### config.mk
export PLATFORM = asap7
export DESIGN_NAME = drum_sequencer
export DESIGN_NICKNAME = d
export VERILOG_FILES = /design/src/rtl/g15_timing_pkg.sv /design/src/rtl/drum_counter.sv /design/src/rtl/drum_sequencer.sv
export SDC_FILE = /design/constraint.sdc
export NUM_CORES = 1
export LEC_CHECK = 0
export BUFFER_PORTS_ARGS = -buffer_cell BUFx4_ASAP7_75t_R
export CAP_MARGIN = 15
export CORE_UTILIZATION = 55
export CORNER = BC
export DETAILED_ROUTE_END_ITERATION = 7
export PLACE_DENSITY = 0.77
export SYNTH_ARGS = -nofsm -noshare
export SYNTH_HDL_FRONTEND = slang
export SYNTH_SLANG_ARGS = --single-unit
### constraint.sdc
# times in ps, capacitances in fF
create_clock -name clk -period 380 [get_ports clk]
set_clock_uncertainty 20 [all_clocks]
set_input_delay 76 -clock clk [delete_from_list [all_inputs] [get_ports clk]]
set_output_delay 76 -clock clk [all_outputs]
set_load 0.5 [all_outputs]
### src/rtl/g15_timing_pkg.sv
// Shared G-15 drum timing constants, counter types and run-control states.
package g15_timing_pkg;

    localparam int G15_BITS  = 29;
    localparam int G15_WORDS = 108;

    typedef logic [$clog2(G15_BITS)-1:0]  bit_time_t;
    typedef logic [$clog2(G15_WORDS)-1:0] word_time_t;

    typedef enum logic [2:0] {HALT, ARM, RUN, DRAIN, STEP} seq_state_t;

endpackage

### src/rtl/drum_counter.sv
// Free-running bit/word counters modelling drum rotation; advance on tick only.
module drum_counter
    import g15_timing_pkg::*;
#(
    parameter int BITS  = G15_BITS,
    parameter int WORDS = G15_WORDS
) (
    input  logic                     clk,
    input  logic                     rst,
    input  logic                     tick,
    output logic [$clog2(BITS)-1:0]  bit_time,
    output logic [$clog2(WORDS)-1:0] word_time,
    output logic                     wb,
    output logic                     word_start,
    output logic                     rev_start
);

    localparam int BW = $clog2(BITS);
    localparam int WW = $clog2(WORDS);

    logic [BW-1:0] r_bit;
    logic [WW-1:0] r_word;
    logic          w_bit_last;
    logic          w_word_last;

    assign w_bit_last  = (r_bit == BW'(BITS - 1));
    assign w_word_last = (r_word == WW'(WORDS - 1));

    // Boundary strobes are masked during reset so they read 0 while counters clear.
    assign wb         = tick && !rst && w_bit_last;
    assign word_start = wb;
    assign rev_start  = wb && w_word_last;
    assign bit_time   = r_bit;
    assign word_time  = r_word;

    always_ff @(posedge clk) begin
        if (rst) begin
            r_bit  <= '0;
            r_word <= '0;
        end else if (tick) begin
            r_bit <= w_bit_last ? '0 : r_bit + 1'b1;
            if (w_bit_last)
                r_word <= w_word_last ? '0 : r_word + 1'b1;
        end
    end

endmodule

### src/rtl/drum_sequencer.sv
// G-15 execution sequencer: drum counters plus go/stop/step run control in whole words.
// Optional short-line timing outputs (sl_time, sl_start) enabled by G15_SHORT_LINE_EN.
module drum_sequencer
    import g15_timing_pkg::*;
#(
    parameter int BITS  = G15_BITS,
    parameter int WORDS = G15_WORDS
) (
    input  logic                     clk,
    input  logic                     rst,
    input  logic                     tick,
    input  logic                     go,
    input  logic                     step,
    input  logic                     stop,
    output logic [$clog2(BITS)-1:0]  bit_time,
    output logic [$clog2(WORDS)-1:0] word_time,
    output logic                     word_start,
    output logic                     rev_start,
    output logic                     exec,
    output logic                     busy
`ifdef G15_SHORT_LINE_EN
    ,
    output logic [1:0]               sl_time,
    output logic                     sl_start
`endif
);

    logic       w_wb;
    seq_state_t r_state, w_state_nxt;
    logic       r_mode_step, w_mode_step_nxt;

    drum_counter #(.BITS(BITS), .WORDS(WORDS)) u_cnt (
        .clk        (clk),
        .rst        (rst),
        .tick       (tick),
        .bit_time   (bit_time),
        .word_time  (word_time),
        .wb         (w_wb),
        .word_start (word_start),
        .rev_start  (rev_start)
    );

    always_ff @(posedge clk) begin
        if (rst) begin
            r_state     <= HALT;
            r_mode_step <= 1'b0;
        end else begin
            r_state     <= w_state_nxt;
            r_mode_step <= w_mode_step_nxt;
        end
    end

    // stop outranks go, which outranks step; all decisions use the pre-boundary state.
    always_comb begin
        w_state_nxt     = r_state;
        w_mode_step_nxt = r_mode_step;
        case (r_state)
            HALT: begin
                if (!stop && go) begin
                    w_state_nxt     = ARM;
                    w_mode_step_nxt = 1'b0;
                end else if (!stop && step) begin
                    w_state_nxt     = ARM;
                    w_mode_step_nxt = 1'b1;
                end
            end
            ARM: begin
                if (stop)
                    w_state_nxt = HALT;
                else if (w_wb)
                    w_state_nxt = r_mode_step ? STEP : RUN;
            end
            RUN:         if (stop) w_state_nxt = DRAIN;
            DRAIN, STEP: if (w_wb) w_state_nxt = HALT;
            default:     w_state_nxt = HALT;
        endcase
    end

    assign exec = (r_state == RUN) || (r_state == DRAIN) || (r_state == STEP);
    assign busy = (r_state != HALT);

`ifdef G15_SHORT_LINE_EN
    if (WORDS % 4 != 0) begin : g_sl_chk
        $error("drum_sequencer: WORDS must be a multiple of 4 for short-line timing");
    end

    // With WORDS a multiple of 4 the low word bits wrap in lockstep with word_time.
    assign sl_time  = word_time[1:0];
    assign sl_start = w_wb && (sl_time == 2'd3);
`endif

endmodule

---- Yosys cells after proc, flatten, opt, wreduce, memory -nomap -nowiden ----
Index checks and enable logic that the tools add are counted.
word-level totals
  logic and storage cells ................. 44
  output and inout port bits .............. 16
  bits in registers ....................... 16
  bits of input ports ..................... 6
cells by class
  equal/unequal tests ..................... 10
  multiplexer cells ....................... 12
  reductions and logical operators ........ 16
  $add $sub $neg .......................... 2
operator list
  operator                                       count
  two-way mux 3 bit                              7
  case mux 3 bit (4 select lines)                1
  adder 7 x 1 -> 7 bit, second input constant    1
  == test 7 bit, second input constant           1
  two-way mux 7 bit                              1
  == test 3 x 2 -> 1 bit, second input constant  2
  adder 5 x 1 -> 5 bit, second input constant    1
  == test 5 bit, second input constant           1
  logical AND 1 bit                              5
  two-way mux 5 bit                              1
  AND reduction 2 bit                            2
  AND reduction 4 bit                            1
  == test 3 x 1 -> 1 bit, second input constant  1
  == test 3 bit, second input constant           1
  logical NOT 3 bit                              1
  != test 3 x 2 -> 1 bit, second input constant  1
  != test 3 bit, second input constant           1
  nonzero test 3 bit                             1
  logical NOT 1 bit                              2
  logical OR 1 bit                               2
  two-way mux 1 bit                              2
  != test 2 x 1 -> 1 bit, second input constant  1
  != test 2 bit, second input constant           1
  nonzero test 2 bit                             1
  OR reduction 2 bit                             1

---- Longest topological paths before layout ----
Gate-level depths: netlist of the first run.
  depth after elaboration ................. 6
  gate-level depth with buffers ........... 6
  gate-level depth less buffers ........... 5

---- Cells and area by module ----
Synthesis of the first run repeated with hierarchy kept, for this count alone.
unflattened totals
  cells, all modules ...................... 112
  area total of the unflattened synthesis .. 13.486 sq um
by module, submodules not included
  module          seq. area each (sq um)  cells an instance  area each (sq um)  times used
  drum_counter    3.499                   72                 9.010              1
  drum_sequencer  1.166                   40                 4.476              1

---- Least setup slack after synthesis of the first run ----
Ideal clock, no wire load.
  path kind ............................... input -> output
  start point ............................. input port tick
  end point ............................... output port rev_start
  slack ................................... 116.7 ps
  stages .................................. 4
  buffers on the path ..................... 0
  arrival ................................. 167.3 ps
  data required time ...................... 284.0 ps
  cell sequence ........................... NAND2x1 > OR5x1 > OR4x1 > NOR2x1
on the way
  cells in the longest elaborated chain, start to end .. 3
ends and longest elaborated chain
  element                         RTL line              source
  start: declaration              drum_sequencer.sv:11  input logic tick,
  logical AND 1 bit (2 in a row)  drum_counter.sv:30    assign wb = tick && !rst && w_bit_last;
  logical AND 1 bit               drum_counter.sv:32    assign rev_start = wb && w_word_last;
  end: declaration                drum_sequencer.sv:18  output logic rev_start,
No other way between the ends.

---- Worst setup path in the final report of the first run ----
Ends and elaborated chain as after synthesis.

==> flow_summary.toml, run 1 <==
[status]
outcome = "finished, final reports clean"

[route]
routed_wl_um = 224
ant_nets = 0
drtPass1Iterations = 3
drc = 0
wire_per_inst_um = 1.349
drt_iter0_markers = 13
via_per_inst = 6.187
vias = 1027

[power_and_ir_drop]
cellInternalPower_uw = 113.2
power_density_nw_per_um2 = 10200
p_sw_uw = 51.15
pwr-share-seq = 0.479
power.static_leakage_uw = 0.01036
ir_drop_mv = 5.257
power_uw = 164.4
swShare = 0.3111
clockPowerShare = 0.231
p_comb_frac = 0.290

[global_routing]
grt_pass1_wl_um = 381
grt_max_degree = 13
grt_usage = 0.06638
overflow = 0
use_m2 = 0.1332
grt_util_m3 = 0.1236
use_m4 = 0.03527
grt_pass1_vias = 990
top_usage_layer = "M2"

[setup_path]
crit_family = "simple AND/OR/NAND/NOR gates"
crit_slowest_cell = "OR5x1"
r2r_slack_ps = 155
crit_top_cell = "BUFx4"
cp.arrival_ps = 210
path_depth = 6
crit_path_end = "rev_start"
end_kind = "output port"
critPathLaunch = "tick"
reg2reg_depth = 5
reg2reg_to = "u_cnt.word_time[5]$_SDFFE_PP0P_"
worstSetupPathType = "in -> out"
start_kind = "input pin"
crit_chain = "BUFx4, NAND2x1, OR5x1, OR4x1, NOR2x1, BUFx4"
crit_buf_inv = 2
r2r-start = "u_cnt.bit_time[3]$_SDFFE_PP0P_"
critPathRequiredTime_ps = 284
cp_max_fo = 6
slowest_delay_ps = 48

[synthesis]
syn-cell-area_um2 = 12.79
synth_common_cells = "INVx1, DFFHQNx1, AND3x1, NOR2x1"
ys.flop_type = "DFFHQNx1"
synth_top_area_frac = 0.3649
yosysTopAreaCell = "DFFHQNx1"
ys_seq_elements = 16
netlist_top_cells_area = "DFFHQNx1, INVx1, AND3x1"
syn_inst = 109
synth_area_per_cell_um2 = 0.1173
synth_most_common_cell = "INVx1"
synthArstFlopShare = 0
seq_area_frac_synth = 0.3649
ys_types = 22
synth-warning-count = 1
syn-num-nets = 115

[sta]
slew_headroom = 0.8551
tightest_slew_ps = 46.38
finalSetupTns_ps = 0
setup_viol = 0
finalCritPeriodShare = 0.8064
fin_crit_ps = 306.4
rsz0062_at_grt = "no"
report.final.hold_viol_count = 0
achievable-frequency_mhz = 3263
slew_viol_final = 0

[cells_and_area]
multiInputGateArea_um2 = 7.086
stdcell_count = 166
fill_cells = 128
register_area_um2 = 4.666
fin_util = 0.7386
final_layout_size_suffix_gt1_frac = 0.3333
area_delta_synth_final_pct = 25.99
diodes = 0
fin_nets = 139

[clock_tree]
clockBufferDepth = 2
h-tree-depth = 1
cts_sinks = 16
hold_buffers = 0
clk_latency_ps = 33
clockRootBuffer = "BUFx2"
cts.repair.resized = 0
cts_setup_buffers = 0
cts_buffers = 3
cts_tree = "done"
path_clk_slew_ps = 22

[hold_path]
hold_depth = 2
hp-start = "u_cnt.word_time[4]$_SDFFE_PP0P_"
hold_path.class = "reg -> reg"

[place]
placedCellCount = 162
post-dp-hpwl_um = 181.1
gp_congestion = 0.4962
port_buffers = 21

[job]
cap_violations = 0

[die]
die_y_um = 6.821
die_area_um2 = 46.53
core_area_um2 = 21.81
fp-row-count = 17
num_io_pins = 22
initial_core_util = 0.5862
die_width_um = 6.821
per-layer routing:
| layer | wire length (µm) | vias up |
|---|---|---|
| M1 | - | 421 |
| M2 | 81 | 527 |
| M3 | 107 | 62 |
| M4 | 20 | 17 |
| M5 | 14 | 0 |
| M6 | 0 | 0 |
| M7 | 0 | - |
cell families (layout without fill, tap and decap cells):
group	count (synthesis)	after routing	share of synthesized area
AOI/OAI and AO/OA	13	13	0.1117
xor gates and xnor gates	3	3	0.03763
buffers and inverters	22	45	0.08096
DFF	16	16	0.3649
and+or+nand+nor	55	55	0.4048
power by group through the flow:
stage	logic (µW)	clock network [µW]	registers [µW]
2_1_floorplan	41.2	0	76.8
3_3_place_gp	47.1	0	81.3
3_5_place_dp	47.7	0	81.5
4_1_cts	47.8	37.8	78.8
5_1_grt	49.8	40.2	79.4
6_report	47.6	38.0	78.8
worst min-delay path by stage:
stage                                 endpoint  slack (ps)
2_1_floorplan  u_cnt.word_time[4]$_SDFFE_PP0P_          25
3_3_place_gp   u_cnt.word_time[4]$_SDFFE_PP0P_          27
3_5_place_dp   u_cnt.word_time[4]$_SDFFE_PP0P_          27
4_1_cts        u_cnt.word_time[4]$_SDFFE_PP0P_          28
5_1_grt        u_cnt.word_time[4]$_SDFFE_PP0P_          30
6_report       u_cnt.word_time[4]$_SDFFE_PP0P_          28
cell type report:
class / count / share of cell area
inverter: 20 / 0.05520
timing repair buffer: 21 / 0.1330
clock buffer: 4 / 0.02081
sequential: 16 / 0.2896
tap: 34 / 0.06154
multi-input combinational: 71 / 0.4398
tightest hold or removal path, cell delays in order (launching register included):
cell and delay [ps]:
DFFHQNx1 43, NAND2x1 7, AND3x1 11
layout by cell type, fill, tap and decap left out, types with 5 or more instances in the layout:
master / netlist / layout
AND3x1: 9 / 9
BUFx4: 0 / 21
DFFHQNx1: 16 / 16
INVx1: 19 / 19
NAND2x1: 6 / 6
NOR2x1: 7 / 7
OR2x2: 6 / 6
OR3x1: 5 / 5
OR4x1: 5 / 5
OR5x1: 6 / 6
state kept, by name (all words and copies together), names as in the netlist:
name,flops
r_mode_step,1
r_state,3
u_cnt.bit_time,5
u_cnt.word_time,7
through the flow:
step / cell area, µm² / worst slack, ps / hold slack, ps
6_report: 16.11 / 73.55 / 28.03
2_1_floorplan: 12.79 / 116.7 / 25.47
3_5_place_dp: 15.78 / 74.40 / 27.05
4_1_cts: 16.11 / 73.85 / 27.89
3_3_place_gp: 15.78 / 75.83 / 27.06
5_1_grt: 16.11 / 69.72 / 29.68
No activity file was read; power rests on OpenSTA's default activity.
==> run 2, diff against run 1 <==
--- a/config.mk
+++ b/config.mk
@@ -5,12 +5,13 @@
 export SDC_FILE = /design/constraint.sdc
 export NUM_CORES = 1
 export LEC_CHECK = 0
+export ABC_AREA = 1
 export BUFFER_PORTS_ARGS = -buffer_cell BUFx4_ASAP7_75t_R
 export CAP_MARGIN = 15
-export CORE_UTILIZATION = 55
+export CORE_UTILIZATION = 50
 export CORNER = BC
 export DETAILED_ROUTE_END_ITERATION = 7
-export PLACE_DENSITY = 0.77
+export PLACE_DENSITY = 0.73
 export SYNTH_ARGS = -nofsm -noshare
 export SYNTH_HDL_FRONTEND = slang
 export SYNTH_SLANG_ARGS = --single-unit
==> constraint.sdc (replaced) <==
# times in ps, capacitances in fF
create_clock -name clk -period 270 [get_ports clk]
set_clock_uncertainty 20 [all_clocks]
set_input_delay 54 -clock clk [delete_from_list [all_inputs] [get_ports clk]]
set_output_delay 54 -clock clk [all_outputs]
set_load 0.5 [all_outputs]
==> run 2 against run 1 <==
Effect of this change:
- sequential share of layout area is 3.6 points lower
- clock power is 39% higher
- hold slack worse by 8.7 ps
- clock-buffer cell count stayed put
- synthesized cell count is 13% higher
- area after synthesis is 16% higher
- cell count is 11% higher
- combinational power is 34% higher
==> flow_summary.toml, run 2 <==
[place]
port_buffers = 21
post-dp-hpwl_um = 197.9
preCtsSetupSlack_ps = 38.50
gp_congestion = 0.4780

[synthesis]
seq_area_frac_synth = 0.3140
synth_top_area_frac = 0.3140
yosysTopAreaCell = "DFFHQNx1"
netlist_top_cells_area = "DFFHQNx1, NAND3x1, NOR2x1"
synth-warning-count = 1
syn-cell-area_um2 = 14.86
ys_seq_elements = 16
synth_common_cells = "INVx1, DFFHQNx1, NOR2x1, NAND2x1, OAI21x1"
syn_inst = 123
synthArstFlopShare = 0
synth_most_common_cell = "INVx1"
synth_area_per_cell_um2 = 0.1208
ys_types = 29
ys.flop_type = "DFFHQNx1"
syn-num-nets = 129

[power_and_ir_drop]
ir_drop_mv = 6.249
power.static_leakage_uw = 0.01127
power_density_nw_per_um2 = 11940

[setup_path]
crit_slowest_cell = "DFFHQNx1"
slowest_delay_ps = 52
worstSetupPathType = "reg -> out"
start_kind = "register"
crit_chain = "AND2x2, NAND3x2, NOR2x1, AND3x1, BUFx4"
r2r-start = "u_cnt.bit_time[1]$_SDFFE_PP0P_"
critPathLaunch = "u_cnt.bit_time[0]$_SDFFE_PP0P_"
critPathRequiredTime_ps = 196
r2r_slack_ps = 70
cp.arrival_ps = 176
cp_max_fo = 6
end_kind = "output port"

[route]
drtPass1Iterations = 2
drt_iter0_markers = 16
drc = 0
ant_nets = 0
routed_wl_um = 225
via_per_inst = 5.341
vias = 988
wire_per_inst_um = 1.216

[sta]
fin_ws_ps = 20.41
achievable-frequency_mhz = 4007
rsz0062_at_grt = "no"
slew_headroom = 0.7995
finalSetupTns_ps = 0
finalCritPeriodShare = 0.9244
fin_crit_ps = 249.6
slew_viol_final = 0
report.final.hold_viol_count = 0
tightest_slew_ps = 64.16
setup_viol = 0

[cells_and_area]
mostFrequentLayoutCell = "INVx1"
diodes = 0
final_layout_size_suffix_gt1_frac = 0.2993
fill_cells = 170
area_delta_synth_final_pct = 23.65
largest_register_ffs = 7
fin_nets = 154
layout_common_cells = "INVx1, BUFx4, DFFHQNx1, NOR2x1, NAND2x1"

[die]
num_io_pins = 22
die_y_um = 7.451
core_area_um2 = 27.70
fp-row-count = 19
die_width_um = 7.451
initial_core_util = 0.5363
die_area_um2 = 55.52

[clock_tree]
cts_tree = "done"
clockRootBuffer = "BUFx2"
cts_setup_buffers = 0
cts.repair.resized = 0
clockBufferDepth = 2
clk_latency_ps = 32
h-tree-depth = 1
cts_buffers = 3
hold_buffers = 0
path_clk_slew_ps = 21
cts_sinks = 16

[global_routing]
grt_usage = 0.05379
grt_pass1_wl_um = 410
grt_max_degree = 13
overflow = 0
grt_pass1_vias = 1011

[hold_path]
hold_path.class = "reg -> reg"
hp-start = "u_cnt.word_time[2]$_SDFFE_PP0P_"

[status]
outcome = "finished, final reports clean"

[job]
cap_violations = 0
run 2: worst paths after layout:
| path | end | depth (start not counted) |
|---|---|---|
| worst max-delay path | rev_start | 5 |
| worst min register to register | u_cnt.word_time[2]$_SDFFE_PP0P_ | 1 |
| worst min-delay path | u_cnt.word_time[2]$_SDFFE_PP0P_ | 1 |
| worst max register to register | r_state[2]$_SDFFE_PP0P_ | 8 |
run 2: cell type report:
| class | count | area, µm² | area share |
|---|---|---|---|
| Sequential cell | 16 | 4.666 | 0.2540 |
| Clock buffer | 4 | 0.3353 | 0.01825 |
| Timing Repair Buffer | 22 | 2.231 | 0.1214 |
| Inverter | 27 | 1.312 | 0.07143 |
| Multi-Input combinational cell | 78 | 8.719 | 0.4746 |
| Tap cell | 38 | 1.108 | 0.06032 |
run 2: worst max-delay path, delay by kind of cell, from the launching register on:
| family | cells | cell delay, ps |
|---|---|---|
| buf+inv | 1 | 18 |
| flops | 1 | 52 |
| simple gates | 4 | 73 |
run 2: stage by stage:
step           area [µm²]  power, µW  hold WS [ps]  std cells    util
2_1_floorplan       14.86      157.8         17.41        123       -
3_3_place_gp        18.04      170.0         18.47        181  0.6511
3_5_place_dp        18.04      170.8         19.23        181  0.6511
4_1_cts             18.37      221.0         19.35        185  0.6632
5_1_grt             18.37      226.1         19.56        185  0.6632
6_report            18.37      219.3         19.33        185  0.6632
run 2: metal layers:
| metal | global-route usage | wire length, µm | up-vias |
|---|---|---|---|
| M1 | - | - | 437 |
| M2 | 0.1230 | 100 | 506 |
| M3 | 0.1034 | 106 | 32 |
| M4 | 0.01957 | 11 | 13 |
| M5 | 0.01626 | 6 | 0 |
| M6 | 0 | 0 | 0 |
| M7 | 0 | 0 | - |
run 2: cells by family after synthesis:
logic type             share of synthesized area
AND/OR/NAND/NOR                           0.3945
buffers and inverters                    0.09912
AO/OA/AOI/OAI                             0.1708
XOR/XNOR                                 0.02159
flip-flops                                0.3140
run 2: where the power goes:
| part | leakage [µW] | total [µW] | switching, µW | internal (µW) |
|---|---|---|---|---|
| Sequential | 0.00262 | 103 | 7.15 | 95.8 |
| Combinational | 0.00843 | 63.7 | 35.6 | 28.0 |
| Clock | 0.000217 | 52.8 | 28.8 | 24.0 |
==> run 3, diff against run 2 <==
--- a/config.mk
+++ b/config.mk
@@ -8,6 +8,7 @@
 export ABC_AREA = 1
 export BUFFER_PORTS_ARGS = -buffer_cell BUFx4_ASAP7_75t_R
 export CAP_MARGIN = 15
+export CORE_MARGIN = 0.75
 export CORE_UTILIZATION = 50
 export CORNER = BC
 export DETAILED_ROUTE_END_ITERATION = 7
==> run 3 against run 2 <==
Effect of this change:
- non-clock buffer count stayed put
- core utilization is 0.42 points lower
- register-to-register slack hardly changed
- combinational power hardly changed
- critical path depth is 1 higher
- die area is 13% lower
- clock-buffer cell count is 1 lower
- fmax is 0.13% higher
- cell count is 0.54% lower
- flip-flop and latch count stayed put
==> flow_summary.toml, run 3 (same netlist as run 2, synthesis figures left out) <==
[setup_path]
cp.arrival_ps = 175
start_kind = "register"
crit_slowest_cell = "DFFHQNx1"
crit_chain = "INVx4, NOR2x2, NAND3x2, NOR2x1, AND3x1, BUFx4"
r2r-start = "u_cnt.bit_time[1]$_SDFFE_PP0P_"
end_kind = "output port"
crit_family = "simple AND/OR/NAND/NOR gates"
worstSetupPathType = "reg -> out"
r2r_slack_ps = 69
slowest_delay_ps = 51
reg2reg_depth = 8
cp_max_fo = 6
reg2reg_to = "r_state[1]$_SDFFE_PP0P_"
crit_buf_inv = 2
critPathRequiredTime_ps = 196

[die]
core_area_um2 = 27.70
die_area_um2 = 48.32
initial_core_util = 0.5363
fp-row-count = 19
die_y_um = 6.951
num_io_pins = 22
die_width_um = 6.951

[cells_and_area]
layout_common_cells = "INVx1, BUFx4, DFFHQNx1, NOR2x1, NAND2x1"
largest_register_ffs = 7
area_delta_synth_final_pct = 22.87
mostFrequentLayoutCell = "INVx1"
diodes = 0
final_layout_size_suffix_gt1_frac = 0.2945
fin_nets = 154

[clock_tree]
clk_latency_ps = 31
cts_sinks = 16
h-tree-depth = 1
clockRootBuffer = "BUFx2"
cts_buffers = 3
hold_buffers = 0
path_clk_slew_ps = 20
clockBufferDepth = 2
cts_setup_buffers = 0
cts_tree = "done"
cts.repair.resized = 0

[route]
wire_per_inst_um = 1.179
vias = 999
ant_nets = 0
drt_iter0_markers = 21
via_per_inst = 5.429
drtPass1Iterations = 2
routed_wl_um = 217
drc = 0

[power_and_ir_drop]
p_comb_frac = 0.305
swShare = 0.3324
ir_drop_mv = 4.199
clockPowerShare = 0.200
cellInternalPower_uw = 139.1
power_uw = 208.3
power_density_nw_per_um2 = 11410
power.static_leakage_uw = 0.01118
pwr-share-seq = 0.495
p_sw_uw = 69.24

[global_routing]
use_m2 = 0.1380
overflow = 0
use_m4 = 0.02224
top_usage_layer = "M2"
grt_pass1_wl_um = 401
grt_max_degree = 13
grt_util_m3 = 0.1192
grt_pass1_vias = 1037
grt_usage = 0.06138

[place]
port_buffers = 21
post-dp-hpwl_um = 184
preCtsSetupSlack_ps = 39.16
gp_congestion = 0.4797

[sta]
fin_ws_ps = 20.74
slew_viol_final = 0
finalCritPeriodShare = 0.9232
report.final.hold_viol_count = 0
slew_headroom = 0.7979
achievable-frequency_mhz = 4012
rsz0062_at_grt = "no"
tightest_slew_ps = 64.68
setup_viol = 0
fin_crit_ps = 249.3
finalSetupTns_ps = 0

[job]
cap_violations = 0

[hold_path]
min_to = "u_cnt.word_time[2]$_SDFFE_PP0P_"
hold_path.class = "reg -> reg"
hp-start = "u_cnt.word_time[2]$_SDFFE_PP0P_"
hold_depth = 1

[status]
outcome = "finished, final reports clean"
==> run 3: how the worst max path moves through the flow <==
stage,from,endpoint,cells after the start
final,u_cnt.bit_time[1]$_SDFFE_PP0P_,rev_start,6
after global routing,u_cnt.bit_time[1]$_SDFFE_PP0P_,rev_start,6
after CTS,u_cnt.bit_time[0]$_SDFFE_PP0P_,rev_start,5
after detailed placement,tick,rev_start,6
after global placement,tick,rev_start,6
after floorplan,tick,rev_start,4
==> run 3: layout make-up <==
| cell class | count | area, µm² |
|---|---|---|
| multi-input cells | 78 | 8.719 |
| fillers | 155 | 9.448 |
| well taps | 38 | 1.108 |
| inverters | 27 | 1.312 |
| repair buffers | 22 | 2.231 |
| flip-flops and latches | 16 | 4.666 |
| clock buffers | 3 | 0.2187 |
==> run 3: metal layers <==
metal | vias to the layer above | routed length, µm
M6 | 0 | 0
M5 | 0 | 6
M7 | - | 0
M3 | 33 | 105
M2 | 517 | 91
M1 | 436 | -
M4 | 13 | 14
==> run 3: per-stage QoR <==
| step | utilization | std cells | hold WS [ps] | cell area [µm²] |
|---|---|---|---|---|
| 6_report | 0.6589 | 184 | 18.82 | 18.25 |
| 3_5_place_dp | 0.6511 | 181 | 19.09 | 18.04 |
| 4_1_cts | 0.6589 | 184 | 19.25 | 18.25 |
| 5_1_grt | 0.6589 | 184 | 20.07 | 18.25 |
| 2_1_floorplan | - | 123 | 17.41 | 14.86 |
| 3_3_place_gp | 0.6511 | 181 | 18.47 | 18.04 |
==> run 3: power by group through the flow <==
stage	clock (µW)	sequential (µW)	combinational, µW
CTS	42.8	103	64.0
finish	41.7	103	63.6
global placement	0	106	63.5
global route	45.3	103	66.4
floorplan	0	104	53.6
detailed placement	0	107	63.8
